<file path="src/rtl/jtvigil_scr2_slot.sv">
// Scroll-2 ROM responder with a tag cache in front of a 16-bit SDRAM slot.
// Define JTVIGIL_SCR2_PREFETCH_EN for two entries plus next-word prefetch.
module jtvigil_scr2_slot #(
  parameter logic [21:0] OFFSET = 22'h0
) (
  input  logic        clk,
  input  logic        rst,
  input  logic        rom_cs,
  input  logic [17:0] rom_addr,
  output logic [31:0] rom_data,
  output logic        rom_ok,
  output logic [21:0] sdram_addr,
  output logic        sdram_req,
  input  logic        sdram_ack,
  input  logic        data_dst,
  input  logic        data_rdy,
  input  logic [15:0] sdram_din
);

`ifdef JTVIGIL_SCR2_PREFETCH_EN
  localparam int N = 2;
`else
  localparam int N = 1;
`endif

  typedef enum logic [1:0] {
    IDLE, REQ, BEAT0, BEAT1
  } state_t;

  state_t state, state_nx;

  logic [N-1:0] valid;
  logic [15:0]  tag  [N];
  logic [31:0]  data [N];

  logic [15:0] cur_tag;
  logic [15:0] fill_tag;
  logic [15:0] fill_lo;
  logic [15:0] new_tag;
  logic        hit;
  logic [31:0] hit_data;
  logic        start_dem;
  logic        start_pf;
  logic        store_lo;
  logic        fill_done;

`ifdef JTVIGIL_SCR2_PREFETCH_EN
  logic        rr;
  logic        is_pf;
  logic        pf_pending;
  logic [15:0] pf_tag;
  logic        pf_hit;
  logic        pf_skip;
`endif

  assign cur_tag = rom_addr[17:2];

  always_comb begin
    hit      = 1'b0;
    hit_data = '0;
    for (int i = 0; i < N; i++) begin
      if (rom_cs && valid[i] && tag[i] == cur_tag) begin
        hit      = 1'b1;
        hit_data = data[i];
      end
    end
  end

`ifdef JTVIGIL_SCR2_PREFETCH_EN
  always_comb begin
    pf_hit = 1'b0;
    for (int i = 0; i < N; i++) begin
      if (valid[i] && tag[i] == pf_tag) pf_hit = 1'b1;
    end
  end

  assign new_tag = start_pf ? pf_tag : cur_tag;
`else
  assign new_tag = cur_tag;
`endif

  always_comb begin
    state_nx  = state;
    start_dem = 1'b0;
    start_pf  = 1'b0;
    store_lo  = 1'b0;
    fill_done = 1'b0;
`ifdef JTVIGIL_SCR2_PREFETCH_EN
    pf_skip   = 1'b0;
`endif
    unique case (state)
      IDLE: begin
        if (rom_cs && !hit) begin
          start_dem = 1'b1;
          state_nx  = REQ;
        end
`ifdef JTVIGIL_SCR2_PREFETCH_EN
        else if (pf_pending) begin
          if (pf_hit) begin
            pf_skip = 1'b1;
          end else begin
            start_pf = 1'b1;
            state_nx = REQ;
          end
        end
`endif
      end
      REQ: begin
        if (sdram_ack) state_nx = BEAT0;
      end
      BEAT0: begin
        if (data_dst) begin
          store_lo = 1'b1;
          state_nx = BEAT1;
        end
      end
      BEAT1: begin
        if (data_dst) begin
          fill_done = 1'b1;
          state_nx  = IDLE;
        end else if (data_rdy) begin
          // burst ended early: the partial fill is dropped
          state_nx = IDLE;
        end
      end
      default: state_nx = IDLE;
    endcase
  end

  always_ff @(posedge clk) begin
    if (rst) begin
      state      <= IDLE;
      valid      <= '0;
      rom_ok     <= 1'b0;
      rom_data   <= '0;
      sdram_req  <= 1'b0;
      sdram_addr <= '0;
      fill_tag   <= '0;
      fill_lo    <= '0;
`ifdef JTVIGIL_SCR2_PREFETCH_EN
      rr         <= 1'b0;
      is_pf      <= 1'b0;
      pf_pending <= 1'b0;
      pf_tag     <= '0;
`endif
    end else begin
      state  <= state_nx;
      rom_ok <= hit;
      if (hit) rom_data <= hit_data;
      if (start_dem || start_pf) begin
        fill_tag   <= new_tag;
        sdram_addr <= OFFSET + {5'd0, new_tag, 1'b0};
        sdram_req  <= 1'b1;
      end
      if (state == REQ && sdram_ack) sdram_req <= 1'b0;
      if (store_lo) fill_lo <= sdram_din;
`ifdef JTVIGIL_SCR2_PREFETCH_EN
      if (start_dem || start_pf || pf_skip) pf_pending <= 1'b0;
      if (start_dem || start_pf) is_pf <= start_pf;
      if (fill_done) begin
        valid[rr] <= 1'b1;
        tag[rr]   <= fill_tag;
        data[rr]  <= {sdram_din, fill_lo};
        rr        <= ~rr;
        if (!is_pf) begin
          pf_pending <= 1'b1;
          pf_tag     <= fill_tag + 16'd1;
        end
      end
`else
      if (fill_done) begin
        valid[0] <= 1'b1;
        tag[0]   <= fill_tag;
        data[0]  <= {sdram_din, fill_lo};
      end
`endif
    end
  end

endmodule

</file>
<file path="config.mk">
export PLATFORM = ihp-sg13g2
export DESIGN_NAME = jtvigil_scr2_slot
export DESIGN_NICKNAME = d
export VERILOG_FILES = /design/src/rtl/jtvigil_scr2_slot.sv
export SDC_FILE = /design/constraint.sdc
export NUM_CORES = 1
export LEC_CHECK = 0
export BUFFER_PORTS_ARGS = -buffer_cell sg13g2_buf_2
export CORE_ASPECT_RATIO = 1.4
export CORE_UTILIZATION = 48
export DETAILED_ROUTE_END_ITERATION = 8
export PLACE_DENSITY = 0.87
export SYNTH_ARGS = -nofsm -noshare
export SYNTH_HDL_FRONTEND = slang
export SYNTH_SLANG_ARGS = --single-unit
export TNS_END_PERCENT = 10
</file>
<file path="constraint.sdc">
create_clock -name clk -period 1.4 [get_ports clk]
set_input_delay 0.28 -clock clk [delete_from_list [all_inputs] [get_ports clk]]
set_output_delay 0.28 -clock clk [all_outputs]
set_load 0.01 [all_outputs]
</file>
==> results of run 1 <==
-- Yosys cell counts, types with 2 or more instances --
| master | instances | area (um2) |
|---|---|---|
| dfrbpq_1 | 117 | 5730 |
| buf_2 | 5 | 45.4 |
| nor3_1 | 2 | 18.1 |
| a21oi_1 | 49 | 445 |
| nand2_1 | 34 | 247 |
| xnor2_1 | 2 | 29.0 |
| nand3_1 | 32 | 290 |
| inv_1 | 2 | 10.9 |
| and2_1 | 2 | 18.1 |
| buf_4 | 2 | 29.0 |
| nor4_1 | 3 | 32.7 |
| o21ai_1 | 35 | 318 |
| nand2b_1 | 4 | 36.3 |
| xor2_1 | 14 | 203 |
| nor2b_1 | 33 | 299 |
| mux2_1 | 64 | 1160 |
| nor2_1 | 4 | 29.0 |
| a221oi_1 | 2 | 29.0 |
| buf_1 | 35 | 254 |
-- where the power goes --
part / internal (W) / switching [W]
Combinational: 0.000219 / 0.000220
Sequential: 0.00477 / 0.0000757
Clock: 0.00340 / 0.00131
-- final cells by class --
type                    instances  area share [%]
flip-flops and latches        117            44.1
tie cells                     123            6.87
multi-input cells             286            25.1
repair buffers                151            11.7
clock buffers                  49            11.6
clock inverters                11           0.461
inverters                       2          0.0838
-- worst min path at each step --
| stage | to | slack, ns | depth (start not counted) |
|---|---|---|---|
| after floorplan | valid | 0.27 | 2 |
| after global placement | fill_lo[4] | 0.28 | 2 |
| after detailed placement | fill_lo[13] | 0.29 | 2 |
| after CTS | fill_lo[0] | 0.08 | 3 |
| after global routing | fill_lo[0] | 0.09 | 3 |
| final | fill_lo[0] | 0.1 | 3 |
-- cell families (layout without fill, tap and decap cells) --
group                  after synthesis  in the layout  synth area share (%)
buffers and inverters               45            213                  3.89
AND/OR/NAND/NOR                    119            119                  11.1
XOR/XNOR                            16             16                  2.49
other                                2            123                 0.155
flip-flops                         117            117                  61.4
AO/OA/AOI/OAI                       87             87                  8.59
multiplexers                        64             64                  12.4
-- stage by stage --
stage / hold slack, ns / power [W] / setup slack, ns / cell area (um2) / utilization, %
after floorplan: 0.275 / 0.00512 / 0.00480 / 10200 / -
after global placement: 0.285 / 0.00525 / -0.257 / 11300 / 59.0
after detailed placement: 0.291 / 0.00527 / -0.322 / 11300 / 59.0
after CTS: 0.0783 / 0.0100 / -0.0281 / 12900 / 67.5
after global routing: 0.0866 / 0.0103 / -0.106 / 13000 / 68.0
final: 0.0992 / 0.0100 / 0.00109 / 13000 / 68.0
-- worst min-delay path: cells and delay by family --
kind | cells | cell delay (ns)
AOI/OAI and AO/OA | 1 | 0.05
buffers and inverters | 1 | 0.06
and+or+nand+nor | 1 | 0.03
-- timing repair --
action                                  CTS  global route
endpoints found under the setup margin   48            46
pin swaps                                 4             7
setup buffers                             2             3
resized for setup                         8            12
-- state kept, by name (all words and copies together) (netlist names) --
name        count
sdram_req       1
rom_ok          1
data           32
fill_lo        16
state           2
sdram_addr     16
valid           1
tag            16
rom_data       32
-- routing by layer --
metal   global-route usage [%]  wire (um)  vias up  share of wire [%]
Metal1                       -          -     2095                  -
Metal2                    24.4      11500     1820                 61
Metal3                    11.2       6810      113                 36
Metal4                  0.0456        644        0                3.4
Metal5                       0          0        -                  0
==> metrics.md, run 1 <==
| Metric | Value |
|---|---|
| Status | `finished, violations left` |
| Failing checks | `fanout limit` |
| RSZ-0062 raised after global routing | `yes` |
| Pins Over Slew Limit | `0` |
| Critical path destination | `sdram_addr[10]` |
| Mapped Area | `0.00934 mm2` |
| # DRC | `0` |
| HP Class | `primary input to register` |
| Pin count of the biggest net entering global routing | `17` |
| Die H | `200 um` |
| Root buffer cell | `buf_8` |
| CP most frequent cell | `buf_2` |
| Final cell count without fillers | `739` |
| Area of the multi-input gates | `0.00327 mm2` |
| WP buf/inv | `3` |
| Register area share after synthesis | `61.4%` |
| Fill count | `814` |
| Max_cap viols | `0` |
| # Taps | `0` |
| PwrDens | `769 mW/mm2` |
| Setup TNS Final | `0 ns` |
| Max-fanout violation count | `1` |
| CP max FO | `8` |
| Vias per inst | `5.45` |
| Finish-stage setup viols | `0` |
| Die Area | `0.0306 mm2` |
| CP required | `1.64 ns` |
| CP Cell Sequence | `xor2_1, nor4_2, buf_2, nand4_1, o21ai_1, buf_2, buf_8, mux2_1` |
| Dominant synthesized flop cell | `dfrbpq_1` |
| Clock sink count | `117` |
| Total wire length | `18,900 um` |
| Drt first pass iters | `4` |
| CP Depth | `8` |
| HPWL after detailed placement | `13,200 um` |
| Post-layout min period | `1.40 ns` |
| Fin. Hold Viols | `0` |
| Max clock buf depth | `3` |
| Vias in the first global route | `4,199` |
| Die width | `153 um` |
| CP Capture Type | `register` |
| Crit path arrival time | `1.64 ns` |
| # diodes | `0` |
| Cells after Synth | `450` |
| Register area | `0.00574 mm2` |
| Rows | `43` |
| Num ports | `96` |
| Slew Limit Headroom | `86.1%` |
| Worst-Margin Slew | `0.349 ns` |
| First-pass GRT wire length | `28,800 um` |
| Core area | `0.0191 mm2` |
| Post-Route Skew | `0.0105 ns` |
| Clock slew at reported path FFs | `0.02 ns` |
| Routability cong. | `0.524` |
| Number of unique standard cell types used by synthesis | `28` |
| Initial Util | `48.9%` |
| FF-to-FF End | `sdram_addr[10]` |
| Final Net Count | `770` |
| CTS tree | `built` |
| Placed cells | `674` |
| CP Launch Type | `register` |
| R2r worst-path depth | `8` |
| Fraction of layout cells with a size suffix above 1 | `22.9%` |
| Via count | `4,028` |
| Maximum vdd ir drop | `6450 uV` |
| Largest stage delay on the critical path | `0.19 ns` |
| Crit. Startpoint | `tag[0][15]` |
| Post-CTS Hold Buffers | `0` |
| Post-DRT Antenna Nets | `0` |
| Flop-to-flop setup slack | `0.001 ns` |
| Grt ovf | `0` |
| H-Tree Depth | `5` |
| Hold path start | `sdram_din[0]` |
| Total GRT Usage | `8.47%` |
| Leading cell type in the layout, fill and taps excluded | `tiehi` |
| Period utilization | `99.9%` |
| Worst path top cell family by delay | `buffers and inverters` |
| Slowest CP cell | `nor4_2` |
| Yosys warns | `1` |
| FF+latch count, synth | `117` |
| Clock insertion delay at the later pin of the skew report | `0.36 ns` |
| Initial antenna violation count | `0` |
| Syn_area_per_cell | `20.8 um2` |
| Synthesis-to-finish area growth | `39.1%` |
| Lkg Pwr | `498 nW` |
| Most frequent cells in the layout | `117 x tiehi, 115 x dfrbpq_1, 96 x buf_2` |
| Max Clk Rate | `0.715 GHz` |
| FF-to-FF Start | `tag[0][15]` |
| PortBufs | `87` |
| WS Path Type | `register to register` |
| Initial DRC Count | `286` |
| Routed WL per cell | `25.6 um` |
| CTS Buf Count | `49` |
(Power assumes the default switching activity.)
==> run 2, diff against run 1 <==
--- a/config.mk
+++ b/config.mk
@@ -6,10 +6,12 @@
 export NUM_CORES = 1
 export LEC_CHECK = 0
 export BUFFER_PORTS_ARGS = -buffer_cell sg13g2_buf_2
+export CAP_MARGIN = 10
 export CORE_ASPECT_RATIO = 1.4
-export CORE_UTILIZATION = 48
+export CORE_UTILIZATION = 45
 export DETAILED_ROUTE_END_ITERATION = 8
-export PLACE_DENSITY = 0.87
+export PLACE_DENSITY = 0.83
+export SETUP_SLACK_MARGIN = 0.1
 export SYNTH_ARGS = -nofsm -noshare
 export SYNTH_HDL_FRONTEND = slang
 export SYNTH_SLANG_ARGS = --single-unit
==> metrics.md, run 2 (synthesized netlist as in run 1, its figures left out) <==
| Metric | Value |
|---|---|
| WS Path Type | `register to register` |
| Die width | `157 um (+2.5%)` |
| Slowest CP cell | `o21ai_1` |
| Period utilization | `99.1% (-0.83 points)` |
| Total wire length | `18,300 um (-3.1%)` |
| Vias in the first global route | `4,112 (-2.1%)` |
| Max Clk Rate | `0.721 GHz (+0.84%)` |
| Clock insertion delay at the later pin of the skew report | `0.36 ns (about the same)` |
| Max_cap viols | `0 (unchanged)` |
| HPWL after detailed placement | `13,900 um (+5.6%)` |
| Pwr Total | `0.00996 W (-0.37%)` |
| Biggest regs | `data: 32 flops, rom_data: 32 flops` |
| HP Class | `primary input to register` |
| CTS Buf Count | `49 (unchanged)` |
| Initial Util | `46.2% (-2.6 points)` |
| Clock power frac | `47.1% (about the same)` |
| Final Net Count | `776 (+0.78%)` |
| GRT Metal4 Usage | `0% (-0.046 points)` |
| CP Launch Type | `register` |
| # DRC | `0 (unchanged)` |
| Post-CTS Hold Buffers | `0 (unchanged)` |
| Leading cell type in the layout, fill and taps excluded | `tiehi` |
| Status | `finished, violations left` |
| Finish-stage setup viols | `0 (unchanged)` |
| Setup TNS Final | `0 ns (unchanged)` |
| # Taps | `0 (unchanged)` |
| Initial antenna violation count | `0 (unchanged)` |
| Flop-to-flop setup slack | `0.01 ns (about the same)` |
| CP Capture Type | `register` |
| Initial DRC Count | `305 (+6.6%)` |
| Fraction of layout cells with a size suffix above 1 | `23.8% (+0.89 points)` |
| Combinational group share of total power | `4.3% (about the same)` |
| Lkg Pwr | `557 nW (+12%)` |
| Fin. Hold Viols | `0 (unchanged)` |
| CTS tree | `built` |
| Core area | `0.0202 mm2 (+5.7%)` |
| Via count | `3,984 (-1.1%)` |
| Pin count of the biggest net entering global routing | `17 (unchanged)` |
| Int Pwr | `0.00838 W (about the same)` |
| DP Area | `0.0113 mm2 (+0.32%)` |
| RSZ-0062 raised after global routing | `yes` |
| GRT busiest layer | `Metal2` |
| Post-Route Skew | `0.00696 ns (-0.00358 ns)` |
| Pre-CTS WS | `-0.181 ns (+0.141 ns)` |
| Largest stage delay on the critical path | `0.21 ns (+0.02 ns)` |
| CP required | `1.63 ns (about the same)` |
| Slew Limit Headroom | `87.5% (+1.4 points)` |
| Root buffer cell | `buf_8` |
| Metal2 Use GR | `22.2% (-2.2 points)` |
| P_sw | `0.00158 W (-2.0%)` |
| Grt ovf | `0 (unchanged)` |
| Routability cong. | `0.509 (-2.9%)` |
| Total GRT Usage | `7.87% (-0.61 points)` |
| Die H | `205 um (+2.7%)` |
| Hold WS | `0.103 ns (+0.00392 ns)` |
| Die Area | `0.0322 mm2 (+5.3%)` |
| CP Cell Sequence | `xor2_1, nor4_2, nand4_1, o21ai_1, buf_4, mux2_1` |
| CP max FO | `8 (unchanged)` |
| Max clock buf depth | `3 (unchanged)` |
| PortBufs | `87 (unchanged)` |
| Crit path arrival time | `1.62 ns (-0.02 ns)` |
| Drt first pass iters | `4 (unchanged)` |
| PwrDens | `760 mW/mm2 (-1.3%)` |
| Clock sink count | `117 (unchanged)` |
| Worst-Margin Slew | `0.314 ns (-0.0349 ns)` |
| Post-layout min period | `1.39 ns (-0.0116 ns)` |
| Final setup margin | `0.0127 ns (+0.0116 ns)` |
| Num ports | `96 (unchanged)` |
| Clock slew at reported path FFs | `0.02 ns (about the same)` |
| Design Area, Final | `0.0131 mm2 (+0.92%)` |
| Flop pwr share | `48.6% (about the same)` |
| # diodes | `0 (unchanged)` |
| H-Tree Depth | `5 (unchanged)` |
| Post-DRT Antenna Nets | `0 (unchanged)` |
| Vias per inst | `5.35 (-1.9%)` |
| Pins Over Slew Limit | `0 (unchanged)` |
| Rows | `44 (+2.3%)` |
| Max-fanout violation count | `1 (unchanged)` |
| Routed WL per cell | `24.6 um (-3.9%)` |
| Synthesis-to-finish area growth | `40.4%` |
| GR Util Metal3 | `10.5% (-0.78 points)` |
| Failing checks | `fanout limit` |
| First-pass GRT wire length | `28,300 um (-1.7%)` |
| Most frequent cells in the layout | `117 x tiehi, 113 x dfrbpq_1, 99 x buf_2` |
| Maximum vdd ir drop | `16,400 uV (+150%)` |
| Sw Ratio | `15.8% (-0.26 points)` |
## run 2: cell types whose count changed in the layout (fill, tap and decap cells not counted), sizes merged
cell and delta:
buf +6
## run 2: layout make-up
class / count / area, um2
inverter: 2 / 10.9
fill: 913 / 7080
clock buffer: 49 / 1500
sequential: 117 / 5740
clock inverter: 11 / 59.9
multi-input combinational: 286 / 3280
tie: 123 / 893
timing repair buffer: 157 / 1630
## run 2: path summary, 6_finish.rpt
path | startpoint | endpoint | depth (start not counted)
setup / recovery | tag[0][9] | sdram_addr[11] | 6
hold / removal | sdram_din[1] | fill_lo[1] | 3
setup reg to reg | tag[0][9] | sdram_addr[11] | 6
hold reg to reg | fill_lo[1] | fill_lo[1] | 2
## run 2: metrics by stage
stage / cells / util, %
finish: 745 / 64.9
global route: 745 / 64.9
CTS: 739 / 64.0
detailed placement: 677 / 56.0
global placement: 677 / 56.0
floorplan: 571 / -
## run 2: metal layers
layer   routed length, um  part of all wire (%)
Metal2              10900                    60
Metal3               6680                    36
Metal4                704                   3.8
Metal5                  8                 0.044
## run 2: power by group through the flow
stage               Sequential (W)  Clock, W  Combinational, W
floorplan                  0.00485         0          0.000281
global placement           0.00486         0          0.000392
detailed placement         0.00487         0          0.000408
CTS                        0.00484   0.00473          0.000414
global route               0.00486   0.00492          0.000466
finish                     0.00484   0.00469          0.000425
## run 2: critical path, delay by kind of cell, from the launching register on
kind                   cells  cell delay [ns]
AO/OA/AOI/OAI              1             0.21
XOR/XNOR                   1             0.11
buffers and inverters      1             0.20
flip-flops                 1             0.18
multiplexers               1             0.19
AND/OR/NAND/NOR            2             0.38
## run 2: what timing repair did
action | in CTS | in global routing
endpoints found under the setup margin | 47 | 50
pin swaps | 6 | 35
setup buffers | 2 | 6
resized for setup | 6 | 20
